**src/rtl/imem_program_loader_if.sv**
```systemverilog
// rtl/imem_program_loader_if.sv - byte-stream input and instruction-memory write port of the program loader
interface imem_program_loader_if #(
    parameter int ADDR_W = 8
);
    logic              in_valid;
    logic [7:0]        in_data;
    logic              in_ready;
    logic              imem_we;
    logic [ADDR_W-1:0] imem_addr;
    logic [31:0]       imem_wdata;

    modport master (
        input  in_valid, in_data,
        output in_ready, imem_we, imem_addr, imem_wdata
    );

    modport slave (
        output in_valid, in_data,
        input  in_ready, imem_we, imem_addr, imem_wdata
    );
endinterface

```
**src/rtl/imem_program_loader.sv**
```systemverilog
// rtl/imem_program_loader.sv - loads a checksummed program frame into instruction memory, then releases the core
module imem_program_loader #(
    parameter int ADDR_W    = 8,
    parameter int BASE_ADDR = 0
) (
    input  logic                  clk,
    input  logic                  reset,
    input  logic                  start,
    imem_program_loader_if.master bus,
    output logic                  core_reset,
    output logic                  done,
    output logic                  error,
    output logic [ADDR_W:0]       words_loaded
);
    typedef enum logic [2:0] {
        S_IDLE, S_HDR0, S_HDR1, S_DATA, S_CHK, S_DONE, S_ERR
    } state_t;

    localparam logic [16:0] MAX_WORDS = 17'(1) << ADDR_W;

    state_t      state, state_nx;
    logic        in_ready_c;
    logic        accept;
    logic        start_ok;
    logic [7:0]  cnt_lo;
    logic [15:0] cnt;
    logic [15:0] hdr_cnt;
    logic        hdr_overflow;
    logic [1:0]  byte_idx;
    logic [23:0] word_asm;
    logic [7:0]  xor_acc;
    logic [ADDR_W:0] words_nx;
    logic        last_word;

    assign in_ready_c   = (state == S_HDR0) || (state == S_HDR1) ||
                          (state == S_DATA) || (state == S_CHK);
    assign accept       = in_ready_c && bus.in_valid;
    assign bus.in_ready = in_ready_c;
    assign start_ok     = start && ((state == S_IDLE) || (state == S_DONE) || (state == S_ERR));
    assign hdr_cnt      = {bus.in_data, cnt_lo};
    assign hdr_overflow = {1'b0, hdr_cnt} > MAX_WORDS;
    assign words_nx     = words_loaded + 1'b1;
    assign last_word    = 17'(words_nx) == {1'b0, cnt};

    always_ff @(posedge clk or posedge reset) begin
        if (reset) begin
            state <= S_IDLE;
        end else begin
            state <= state_nx;
        end
    end

    always_comb begin
        state_nx = state;
        case (state)
            S_IDLE, S_DONE, S_ERR: begin
                if (start) state_nx = S_HDR0;
            end
            S_HDR0: begin
                if (accept) state_nx = S_HDR1;
            end
            S_HDR1: begin
                if (accept) begin
                    if (hdr_overflow)      state_nx = S_ERR;
                    else if (hdr_cnt == 0) state_nx = S_CHK;
                    else                   state_nx = S_DATA;
                end
            end
            S_DATA: begin
                if (accept && (byte_idx == 2'd3) && last_word) state_nx = S_CHK;
            end
            S_CHK: begin
                if (accept) state_nx = (bus.in_data == xor_acc) ? S_DONE : S_ERR;
            end
            default: state_nx = S_IDLE;
        endcase
    end

    always_ff @(posedge clk or posedge reset) begin
        if (reset) begin
            core_reset     <= 1'b1;
            done           <= 1'b0;
            error          <= 1'b0;
            words_loaded   <= '0;
            cnt_lo         <= '0;
            cnt            <= '0;
            byte_idx       <= '0;
            word_asm       <= '0;
            xor_acc        <= '0;
            bus.imem_we    <= 1'b0;
            bus.imem_addr  <= '0;
            bus.imem_wdata <= '0;
        end else begin
            bus.imem_we <= 1'b0;
            if (start_ok) begin
                core_reset   <= 1'b1;
                done         <= 1'b0;
                error        <= 1'b0;
                words_loaded <= '0;
                byte_idx     <= '0;
                xor_acc      <= '0;
            end
            case (state)
                S_HDR0: begin
                    if (accept) cnt_lo <= bus.in_data;
                end
                S_HDR1: begin
                    if (accept) begin
                        cnt <= hdr_cnt;
                        if (hdr_overflow) error <= 1'b1;
                    end
                end
                S_DATA: begin
                    if (accept) begin
                        xor_acc  <= xor_acc ^ bus.in_data;
                        byte_idx <= byte_idx + 2'd1;
                        // Fourth byte completes the word; it goes straight to the write port.
                        if (byte_idx == 2'd3) begin
                            bus.imem_we    <= 1'b1;
                            bus.imem_addr  <= ADDR_W'(BASE_ADDR) + words_loaded[ADDR_W-1:0];
                            bus.imem_wdata <= {bus.in_data, word_asm};
                            words_loaded   <= words_nx;
                        end else begin
                            word_asm[8*byte_idx +: 8] <= bus.in_data;
                        end
                    end
                end
                S_CHK: begin
                    if (accept) begin
                        if (bus.in_data == xor_acc) begin
                            done       <= 1'b1;
                            core_reset <= 1'b0;
                        end else begin
                            error <= 1'b1;
                        end
                    end
                end
                default: ;
            endcase
        end
    end
endmodule

```
**src/flat_wrapper.sv**
```systemverilog
// flat-port wrapper written by rule: the top's interface ports become plain ports
module imem_program_loader_flat 
#(
    parameter int ADDR_W    = 8,
    parameter int BASE_ADDR = 0
)
  (clk, reset, start, core_reset, done, error, words_loaded, bus_in_valid, bus_in_data, bus_in_ready, bus_imem_we, bus_imem_addr, bus_imem_wdata);
  imem_program_loader_if #(.ADDR_W(ADDR_W)) bus_i ();
  input  logic clk;
  input  logic reset;
  input  logic start;
  output logic core_reset;
  output logic done;
  output logic error;
  output logic [ADDR_W:0] words_loaded;
  input wire logic [$bits(bus_i.in_valid)-1:0] bus_in_valid;
  input wire logic [$bits(bus_i.in_data)-1:0] bus_in_data;
  output wire logic [$bits(bus_i.in_ready)-1:0] bus_in_ready;
  output wire logic [$bits(bus_i.imem_we)-1:0] bus_imem_we;
  output wire logic [$bits(bus_i.imem_addr)-1:0] bus_imem_addr;
  output wire logic [$bits(bus_i.imem_wdata)-1:0] bus_imem_wdata;
  assign bus_i.in_valid = bus_in_valid;
  assign bus_i.in_data = bus_in_data;
  assign bus_in_ready = bus_i.in_ready;
  assign bus_imem_we = bus_i.imem_we;
  assign bus_imem_addr = bus_i.imem_addr;
  assign bus_imem_wdata = bus_i.imem_wdata;
  imem_program_loader #(.ADDR_W(ADDR_W), .BASE_ADDR(BASE_ADDR)) u_core (.clk(clk), .reset(reset), .start(start), .bus(bus_i), .core_reset(core_reset), .done(done), .error(error), .words_loaded(words_loaded));
endmodule
```
**config.mk**
```make
export PLATFORM = asap7
export DESIGN_NAME = imem_program_loader_flat
export DESIGN_NICKNAME = d
export VERILOG_FILES = /design/src/rtl/imem_program_loader_if.sv /design/src/rtl/imem_program_loader.sv /design/src/flat_wrapper.sv
export SDC_FILE = /design/constraint.sdc
export NUM_CORES = 1
export LEC_CHECK = 0
export BUFFER_PORTS_ARGS = -buffer_cell BUFx4_ASAP7_75t_R
export CAP_MARGIN = 15
export CORE_MARGIN = 2
export CORE_UTILIZATION = 23
export CORNER = TC
export CTS_BUF_LIST = BUFx4_ASAP7_75t_R BUFx8_ASAP7_75t_R BUFx16f_ASAP7_75t_R
export DETAILED_ROUTE_END_ITERATION = 8
export GPL_TIMING_DRIVEN = 1
export PLACE_DENSITY = 0.46
export RECOVER_POWER = 25
export SYNTH_ARGS = -nofsm -noshare
export SYNTH_HDL_FRONTEND = slang
export SYNTH_SLANG_ARGS = --single-unit
```
**constraint.sdc**
```tcl
# times in ps, capacitances in fF
create_clock -name clk -period 555 [get_ports clk]
set_input_delay 111 -clock clk [delete_from_list [all_inputs] [get_ports clk]]
set_output_delay 111 -clock clk [all_outputs]
set_load 5 [all_outputs]
```
=== Word-level counts from Yosys, hierarchy flattened ===
Index checks and enable logic that the tools add are counted.

* Flip-flop bits (word level): 114
* Input port bits: 12
* Output and inout bits: 54

* Add/subtract/negate cells: 3
* Order comparisons: 1
* Equality and inequality tests: 14
* Shift operators: 2
* Multiplexer cells: 37
* Bitwise logic cells: 2
* Reductions and logical operators: 17

{| class="wikitable"
|+ Operators with widths
! cell !! count
|-
| 9-bit 2-to-1 mux || 4
|-
| 5-bit negation with 34-bit output || 1
|-
| 8-bit by 34-bit variable shift with 24-bit output (first input constant) || 1
|-
| 8-bit by 34-bit indexed part select with 24-bit output || 1
|-
| 24-bit bitwise mux || 1
|-
| 8-bit 2-to-1 mux || 3
|-
| 3-bit 2-to-1 mux || 7
|-
| 9-bit by 16-bit equality test with 1-bit output || 1
|-
| 16-bit by 9-bit > comparator with 1-bit output (second input constant) || 1
|-
| 16-bit zero test || 1
|-
| 1-bit 2-to-1 mux || 16
|-
| 3-bit case mux with 5 select lines || 1
|-
| 9-bit by 1-bit adder with 9-bit output (second input constant) || 1
|-
| 3-bit equality test (second input constant) || 3
|-
| 8-bit equality test || 1
|-
| 2-bit 2-to-1 mux || 4
|-
| 8-bit XOR || 1
|-
| 3-bit by 2-bit equality test with 1-bit output (second input constant) || 2
|-
| 2-bit by 1-bit inequality test with 1-bit output (second input constant) || 3
|-
| 3-bit AND reduction || 2
|-
| 1-bit logical OR || 5
|-
| 5-bit AND reduction || 1
|-
| 1-bit logical AND || 4
|-
| 2-bit inequality test (second input constant) || 2
|-
| 8 further kinds || 9
|}

=== Logic depth before layout (Yosys ltp) ===
Gate-level depths: netlist of run 1.

* Depth in word-level cells: 9
* Gate-level depth with buffers: 10
* Gate-level depth less buffers: 7

=== Worst setup path before layout of run 1 ===
Ideal clock, no wire load.

* Kind: input to register
* From: input bus_in_data[7]
* To: register u_core.state[1]
* Setup time: 8.5 ps
* Arrival: 331.5 ps
* Setup slack: 214.9 ps
* Cell stages on the path: 7
* Buffers on the path: 1
* Cells stage by stage: BUFx2 OR4x1 OR4x1 OR4x1 AND3x1 OR3x1 OA22x2

* Cells in the longest elaborated chain, start to end: 5
* Elaborated cells on any way between the ends: 9
* Those cells by class: order compare (1); eq/ne (1); mux (6); reduce/logical (1)

{| class="wikitable"
|+ Ends and longest elaborated chain
! what !! line !! RTL
|-
| from (decl) || flat_wrapper.sv:17 || <nowiki>input wire logic [$bits(bus_i.in_data)-1:0] bus_in_data;</nowiki>
|-
| parallel branches: the longest is 4 deep, another holds 16-bit by 9-bit > comparator with 1-bit output || n/a ||
|-
| 3-bit case mux with 5 select lines * || imem_program_loader.sv:55 || <nowiki>case (state)</nowiki>
|-
| to (signal assigned) || imem_program_loader.sv:49 || <nowiki>state <= state_nx;</nowiki>
|-
| to (decl) || imem_program_loader.sv:21 || <nowiki>state_t state, state_nx;</nowiki>
|}

Every way passes the cells marked *. The select of a mux whose other input is x is not followed.
A chain may end at the register's enable or synchronous reset.

=== Worst setup path after layout of run 1 ===
* From: register u_core.state[2]
* To: output bus_in_ready

* Cells in the longest elaborated chain, start to end: 4
* Elaborated cells on any way between the ends: 7
* Those cells by class: eq/ne (4); reduce/logical (3)

{| class="wikitable"
|+ Ends and longest elaborated chain
! what !! line !! RTL
|-
| 3-bit by 1-bit equality test with 1-bit output or 3-bit by 2-bit equality test with 1-bit output (tied branches) || imem_program_loader.sv:35 || <nowiki>assign in_ready_c = (state == S_HDR0) || (state == S_HDR1) ||</nowiki>
|-
| 1-bit logical OR (2 in series) || imem_program_loader.sv:35 ||
|-
| 1-bit logical OR * || imem_program_loader.sv:36 || <nowiki>(state == S_DATA) || (state == S_CHK);</nowiki>
|-
| to (decl) || flat_wrapper.sv:18 || <nowiki>output wire logic [$bits(bus_i.in_ready)-1:0] bus_in_ready;</nowiki>
|}

Mark *: on every way between the ends. The rest lies on a longest branch, timed or not.

==> metrics.txt, run 1 <==
status completed; grt M4 use 1.50%; initial core utilization 23.5%; list of most frequent post-synthesis cells 114 x DFFASRHQNx1, 95 x NAND2x1, 87 x OA21x2; Post-Route Utilization 29.1%; Fmax achieved 2240 MHz; Critical Path AT 335 ps; Pins Over Slew Limit 0; r2r endpoint u_core.bus.imem_wdata[12]; fraction of layout cells with a size suffix above 1 32.9%; MaxCap Viol Count 0; post-synthesis async set-or-reset flop share 100%; die area 526 sq um; CP bufs+invs 2; RePlAce Congestion 0.536; multi-input combinational cell area 33.2 sq um; largest net degree at the start of global routing 49; vias in the first global route 4814; routed vias 5309; worst r2r src u_core.state[2]; Yosys top cell area share 52.4%; maximum VDD drop 2.69 mV; Worst Hold Endpoint u_core.core_reset; Cell variety after synth 35; fillcell total 1695; Final Critical Period 446 ps; I/O Pins 66; Worst R2R Setup Slack 162 ps; wire length per cell 2.10 um; Die X-Extent 22.9 um; HPWL after detailed placement 1.26 mm; CP Depth 3; Final ANT Viol Nets 0; H-tree depth 4; Clock transition at path regs 14 ps; M2 Usage GRT 9.91%; CTS Buffer Depth 2; core area 351 sq um; M3 Use GR 7.95%; #FFs+latches synth 114; CP max stage delay 89 ps; yosys warns 1; reg2reg path depth 5; Initial DRC Count 66; Final Cycle Share 80.3%; worst min-delay path class primary input to flip-flop; synthesized area 82.5 sq um; first-pass GRT wire length 2.79 mm; clock root cell BUFx4; largest cells by area after synthesis DFFASRHQNx1 52%, OA21x2 11%, NAND2x1 10%; GRT Total Usage 4.27%; CP max stage cell DFFASRHQNx1; hold path start bus_in_valid; setup repair bufs after CTS 0; Leak 79.4 nW; setup TNS 0 ps; CTS tree done; Startpoint Class flip-flop; crit end category output pin; PwrDens 10700 nW/um^2; Final setup viols 0; grt ovf 0; Area growth syn-to-layout 24.0%; family with the most delay on the worst path flip-flops; clk_skew 6.83 ps; register area share after synthesis 52.4%; fin nets 725; DRC Markers 0; port bufs 65; RSZ-0062 raised after global routing false; crit-path cells INVx1, XNOR2x2, BUFx4; drt total wl 1.81 mm; Die H 22.9 um; Primary FF master, synth DFFASRHQNx1; crit path kind flip-flop to output pin; post-synthesis average cell area 0.150 sq um; register area 43.2 sq um; Slew Limit Headroom 25.6%; diode count 0; Skew-Pair Late Insertion Delay 106 ps; post-CTS sizing 0; hold buffer count at cts 0; CTS Buf Count 17; top-count cell post-synth DFFASRHQNx1; vias per cell 6.14; Cells after Synth 549; area leader, netlist DFFASRHQNx1; Worst-Margin Slew 238 ps; TritonCTS Sinks 114; Hold Path Cell Cnt 2; final hold vios 0; DR pass1 iterations 3; row count 69; Crit Path Max Fanout 9; CP required 444 ps; Top Usage Layer GRT M2
## flip-flops by register name, indices dropped and copies added (netlist names), 2 cells and up
| name | cells |
|---|---|
| u_core.bus.imem_addr | 8 |
| u_core.bus.imem_wdata | 32 |
| u_core.byte_idx | 2 |
| u_core.cnt | 16 |
| u_core.cnt_lo | 8 |
| u_core.state | 3 |
| u_core.word_asm | 24 |
| u_core.words_loaded | 9 |
| u_core.xor_acc | 8 |
## cells by family (layout without fill, tap and decap cells)
kind of cell    count (synthesis)  after routing  synth area share [%]
xor+xnor                       20             20                  3.90
flops                         114            114                  52.4
other cells                     1            114                0.0530
buf+inv                       109            173                  7.39
compound gates                134            134                  17.6
simple gates                  171            171                  18.7
## report_power, final
group          internal [mW]  switching [mW]
combinational          0.173           0.189
clock                  0.226           0.128
sequential             0.336          0.0476
## metrics by stage
step / area (sq um) / worst slack (ps) / power (mW) / cells / hold slack, ps
6_report: 102 / 109 / 1.10 / 864 / 42.5
5_1_grt: 102 / 94.2 / 1.14 / 864 / 36.8
4_1_cts: 102 / 106 / 1.11 / 864 / 23.2
3_5_place_dp: 95.8 / 154 / 0.757 / 832 / 58.9
3_3_place_gp: 95.8 / 154 / 0.756 / 832 / 58.2
2_1_floorplan: 87.5 / 9.71 / 0.656 / 662 / 56.0
## metal layers
layer | wire length (um) | vias up
M7 | 0 | -
M4 | 99 | 56
M3 | 844 | 199
M5 | 69 | 0
M6 | 0 | 0
M1 | - | 1991
M2 | 800 | 3063
## cell type report
type | instances | area share (%)
Sequential cell | 114 | 42.2
Multi-Input combinational cell | 325 | 32.4
Timing Repair Buffer | 70 | 7.00
Clock buffer | 20 | 5.49
Tie cell | 114 | 4.87
Tap cell | 138 | 3.93
Inverter | 71 | 3.05
Clock inverter | 12 | 0.998
## placed cells by master (no fill, tap or decap), types with 7 or more instances in the layout
cell type / count
AND4x1: 10
AND2x2: 7
AO21x1: 9
INVx1: 70
OAI21x1: 7
AND3x1: 17
BUFx16f: 16
DFFASRHQNx1: 114
TIEHIx1: 114
NAND2x1: 95
OR2x2: 17
XNOR2x2: 16
BUFx4: 68
OR3x1: 11
AOI21x1: 12
OAI22x1: 8
OA21x2: 87
## worst register-to-register path: stages, from the launching register on
cell and delay, ps:
DFFASRHQNx1 89, INVx1 50, OR5x1 61, INVx2 59
BUFx10 65, OA21x2 48
## worst max path at each step
stage                    startpoint                   endpoint  slack [ps]
floorplan                     reset          u_core.core_reset          10
global placement       bus_in_valid  u_core.bus.imem_wdata[10]         154
detailed placement     bus_in_valid  u_core.bus.imem_wdata[10]         154
CTS                 u_core.state[2]               bus_in_ready         106
global route        u_core.state[2]               bus_in_ready          94
finish              u_core.state[2]               bus_in_ready         109
Power figures use the tool's default switching activity.
==> run 2: changes to the inputs <==
- clock period: 555 -> 358 ps (I/O delays scaled with it)
==> metrics.txt, run 2 (synthesis gave the netlist of run 1 again) <==
status completed (unchanged); Slew Limit Headroom 9.33% (was 25.6%); family with the most delay on the worst path flip-flops (unchanged); crit end category output pin (unchanged); Top reg by flops u_core.bus.imem_wdata (unchanged); largest net degree at the start of global routing 42 (was 49); diode count 0 (unchanged); Flop pwr share 34.0% (was 34.9%); Placed Area 97.3 sq um (was 95.8 sq um); CP bufs+invs 3 (was 2); CP required 286 ps (was 444 ps); crit-path cells INVx1, BUFx3, XNOR2x2, BUFx4f (was INVx1, XNOR2x2, BUFx4); I/O Pins 66 (unchanged); clock root cell BUFx4 (unchanged); H-tree depth 4 (unchanged); maximum VDD drop 4.17 mV (was 2.69 mV); P_int 1.15 mW (was 0.735 mW); WL M2 845 um (was 800 um); multi-input combinational cell area 33.2 sq um (unchanged); register area 43.2 sq um (unchanged); RePlAce Congestion 0.533 (was 0.536); grt ovf 0 (unchanged); clk_skew 6.53 ps (was 6.83 ps); Crit Path Max Fanout 2 (was 9); DR pass1 iterations 4 (was 3); routed vias 5469 (was 5309); clock power share 32.2% (about the same); CTS tree done (unchanged); crit path kind flip-flop to output pin (unchanged); DRC Markers 0 (unchanged); Final ANT Viol Nets 0 (unchanged); PwrDens 16400 nW/um^2 (was 10700 nW/um^2); GRT Total Usage 4.45% (was 4.27%); Pins Over Slew Limit 0 (unchanged); initial core utilization 23.5% (unchanged); Leak 84.5 nW (was 79.4 nW); Inst Count DP 848 (was 832); Final Non-Filler Cells 891 (was 864); Initial DRC Count 113 (was 66); vias in the first global route 4952 (was 4814); drt total wl 1.90 mm (was 1.81 mm); Die H 22.9 um (unchanged); biggest regs u_core.bus.imem_wdata (32), u_core.word_asm (24), u_core.cnt (16) (unchanged); Clock transition at path regs 14 ps (about the same); row count 69 (unchanged); worst setup margin 15.4 ps (was 109 ps); Skew-Pair Late Insertion Delay 107 ps (was 106 ps); final hold vios 0 (unchanged); CP max stage delay 64 ps (was 89 ps); worst min-delay path class primary input to flip-flop (unchanged); wire length per cell 2.13 um (was 2.10 um); Final Cycle Share 95.7%; Fmax achieved 2920 MHz; fin nets 752 (was 725); Die X-Extent 22.9 um (unchanged); Largest register FFs 32 (unchanged); CTS Buffer Depth 2 (unchanged); dpl ws 37.3 ps (was 154 ps); CTS Buf Count 17 (unchanged); MaxCap Viol Count 0 (unchanged); RSZ-0062 raised after global routing false (unchanged); first-pass GRT wire length 2.91 mm (was 2.79 mm); CP max stage cell DFFASRHQNx1 (unchanged); Final setup viols 0 (unchanged); Final Critical Period 343 ps; fillcell total 1695 (unchanged); port bufs 65 (unchanged); Critical Path AT 271 ps (was 335 ps); core area 351 sq um (unchanged); Area growth syn-to-layout 27.3% (was 24.0%); sw power 0.581 mW (was 0.365 mW); Post-Route Utilization 29.9% (was 29.1%); TritonCTS Sinks 114 (unchanged); fraction of layout cells with a size suffix above 1 35.3% (was 32.9%); Worst-Margin Slew 290 ps (was 238 ps); HPWL after detailed placement 1.34 mm (was 1.26 mm); Sw Ratio 33.6% (was 33.2%); setup TNS 0 ps (unchanged); vias per cell 6.14 (about the same); M4 wire len 90 um (was 99 um); die area 526 sq um (unchanged); final instance area 105 sq um (was 102 sq um); Startpoint Class flip-flop (unchanged); commonest non-fill, non-tap cells in the layout 114 x DFFASRHQNx1, 114 x TIEHIx1, 95 x NAND2x1 (unchanged); combinational power share 33.8% (was 32.9%); DR WL M3 899 um (was 844 um)
-- run 2: repair_timing --
item	4_1_cts	5_1_grt
gates resized for setup	1	0
setup buffers	7	4
setup endpoints to repair	1	2
hold buffers	1	0
pin swaps	1	1
endpoints found under the hold margin	26	0
-- run 2: layer usage --
metal / track usage [%] / up-vias / share of wire, %
M1: - / 2044 / -
M2: 10.3 / 3189 / 45
M3: 8.41 / 178 / 47
M4: 1.60 / 56 / 4.7
M5: 1.44 / 2 / 3.2
M6: 0 / 0 / 0
M7: 0 / - / 0
-- run 2: final cells by class --
| class | count | share of cell area [%] |
|---|---|---|
| clock buffers | 18 | 5.15 |
| clock inverters | 14 | 1.43 |
| inverters | 71 | 2.97 |
| multi-input cells | 325 | 31.6 |
| flip-flops and latches | 114 | 41.1 |
| well taps | 138 | 3.83 |
| tie cells | 114 | 4.75 |
| repair buffers | 97 | 9.17 |
-- run 2: through the flow --
step                      hold slack, ps  power, mW
after floorplan                     56.0       1.02
final                               7.32       1.73
after CTS                           4.49       1.75
after global placement              58.2       1.19
after global routing                3.35       1.79
after detailed placement            58.1       1.19
-- run 2: final timing paths --
check | start | end | slack, ps | depth (start not counted)
max | u_core.state[2] | bus_in_ready | 15 | 4
min | bus_in_data[7] | u_core.cnt_lo[7] | 7 | 2
max reg2reg | u_core.byte_idx[0] | u_core.words_loaded[7] | 28 | 7
min reg2reg | u_core.bus.imem_addr[7] | u_core.bus.imem_addr[7] | 58 | 1
max in group asynchronous | reset | u_core.state[1] | 111 | 4
min in group asynchronous | reset | u_core.bus.imem_we | 59 | 3
-- run 2: power by group through the flow --
stage / combinational [mW] / sequential [mW] / clock (mW)
final: 0.583 / 0.587 / 0.555
after global placement: 0.592 / 0.595 / 0
after detailed placement: 0.593 / 0.595 / 0
after global routing: 0.616 / 0.595 / 0.581
after floorplan: 0.425 / 0.591 / 0
after CTS: 0.594 / 0.588 / 0.566
==> run 3: changes to the inputs <==
- PLACE_DENSITY: 0.46 -> 0.39
==> metrics.txt, run 3 (synthesis gave the netlist of run 1 again) <==
fraction of layout cells with a size suffix above 1 35.2% (was 35.3%); CTS Buffer Depth 2 (unchanged); Final setup viols 0 (unchanged); first-pass GRT wire length 2.97 mm (was 2.91 mm); Worst-Margin Slew 311 ps (was 290 ps); HPWL after detailed placement 1.36 mm (was 1.34 mm); DR pass1 iterations 4 (unchanged); H-tree depth 4 (unchanged); clock power share 32.1% (was 32.2%); Die H 22.9 um (unchanged); die area 526 sq um (unchanged); PwrDens 16400 nW/um^2 (about the same); biggest regs u_core.bus.imem_wdata (32), u_core.word_asm (24), u_core.cnt (16) (unchanged); Final Critical Period 349 ps (was 343 ps); sw power 0.559 mW (was 0.581 mW); Flop pwr share 33.9% (was 34.0%); commonest non-fill, non-tap cells in the layout 114 x DFFASRHQNx1, 114 x TIEHIx1, 95 x NAND2x1 (unchanged); wire length per cell 2.18 um (was 2.13 um); Inst Count DP 849 (was 848); combinational power share 34.0% (was 33.8%); initial core utilization 23.5% (unchanged); maximum VDD drop 4.37 mV (was 4.17 mV); diode count 0 (unchanged); vias per cell 6.26 (was 6.14); Initial DRC Count 101 (was 113); GRT Total Usage 4.54% (was 4.45%); P_int 1.16 mW (was 1.15 mW); Critical Path AT 277 ps (was 271 ps); Placed Area 97.6 sq um (was 97.3 sq um); clk_skew 8.38 ps (was 6.53 ps); crit end category output pin (unchanged); vias in the first global route 5104 (was 4952); Fmax achieved 2870 MHz (was 2920 MHz); Slew Limit Headroom 2.93% (was 9.33%); MaxCap Viol Count 0 (unchanged); Final Cycle Share 97.4% (was 95.7%); CP required 286 ps (about the same); CTS tree done (unchanged); Top reg by flops u_core.bus.imem_wdata (unchanged); fillcell total 1601 (was 1695); Final ANT Viol Nets 0 (unchanged); Skew-Pair Late Insertion Delay 107 ps (about the same); Die X-Extent 22.9 um (unchanged); hold_ws 6.94 ps (was 7.32 ps); DRC Markers 0 (unchanged); grt ovf 0 (unchanged); Area growth syn-to-layout 27.2% (was 27.3%); TritonCTS Sinks 114 (unchanged); multi-input combinational cell area 33.2 sq um (about the same); final instance area 105 sq um (about the same); Sw Ratio 32.5% (was 33.6%); routed vias 5567 (was 5469); Final Non-Filler Cells 890 (was 891); Crit Path Max Fanout 6 (was 2); CTS Buf Count 17 (unchanged); crit path kind flip-flop to output pin (unchanged); Tot Pwr 1.72 mW (was 1.73 mW); row count 69 (unchanged); register area 43.2 sq um (unchanged); largest net degree at the start of global routing 61 (was 42); core area 351 sq um (unchanged); Leak 84.7 nW (was 84.5 nW); status completed (unchanged); Largest register FFs 32 (unchanged); I/O Pins 66 (unchanged); worst min-delay path class primary input to flip-flop (unchanged); RePlAce Congestion 0.539 (was 0.533); drt total wl 1.94 mm (was 1.90 mm); final hold vios 0 (unchanged); Clock transition at path regs 14 ps (about the same); RSZ-0062 raised after global routing true (was false); fin nets 752 (unchanged); clock root cell BUFx4 (unchanged); Startpoint Class flip-flop (unchanged); port bufs 65 (unchanged); Pins Over Slew Limit 0 (unchanged)
## run 3: cell type report
class | count | share of cell area (%)
inverter | 71 | 2.97
multi-input combinational | 325 | 31.6
tie | 114 | 4.75
timing repair buffer | 97 | 9.30
clock inverter | 9 | 0.653
sequential | 114 | 41.2
clock buffer | 22 | 5.68
tap | 138 | 3.83
## run 3: layer usage
| layer | part of all wire, % | routed length, um | GRT usage (%) |
|---|---|---|---|
| M5 | 3.5 | 68 | 1.53 |
| M7 | 0 | 0 | 0 |
| M3 | 47 | 918 | 8.61 |
| M4 | 7.3 | 142 | 1.64 |
| M6 | 0 | 0 | 0 |
| M2 | 42 | 811 | 10.4 |
## run 3: path summary, 6_finish.rpt
path | slack [ps] | end | cells after the start | startpoint
min in group asynchronous | 46 | u_core.bus.imem_we | 3 | reset
hold reg to reg | 59 | u_core.bus.imem_addr[3] | 1 | u_core.bus.imem_addr[3]
hold / removal | 7 | u_core.xor_acc[6] | 3 | bus_in_data[6]
setup reg to reg | 24 | u_core.state[1] | 6 | u_core.words_loaded[3]
setup / recovery | 9 | bus_in_ready | 4 | u_core.state[2]
max in group asynchronous | 75 | u_core.xor_acc[5] | 4 | reset
## run 3: what timing repair did
item	4_1_cts	5_1_grt
pin swaps	0	1
endpoints found under the hold margin	25	1
setup buffers	4	4
setup endpoints to repair	2	1
gates resized for setup	1	2
hold buffers	1	1
## run 3: through the flow
stage | util, % | TNS [ps] | worst slack (ps)
2_1_floorplan | - | 0 | 35.7
3_3_place_gp | 27.8 | 0 | 34.1
3_5_place_dp | 27.8 | 0 | 28.2
4_1_cts | 29.8 | -1.47 | -1.47
5_1_grt | 29.9 | -2.81 | -2.81
6_report | 29.9 | 0 | 9.24
## run 3: power by group through the flow
stage,Clock (mW),Sequential (mW),Combinational [mW]
floorplan,0,0.591,0.425
global placement,0,0.593,0.593
detailed placement,0,0.594,0.595
CTS,0.563,0.586,0.597
global route,0.578,0.592,0.618
finish,0.553,0.585,0.586
## run 3: critical path, stage by stage (launching register included)
cell         delay, ps
DFFASRHQNx1         63
INVx1               17
BUFx3               25
XNOR2x2             41
BUFx6f              22
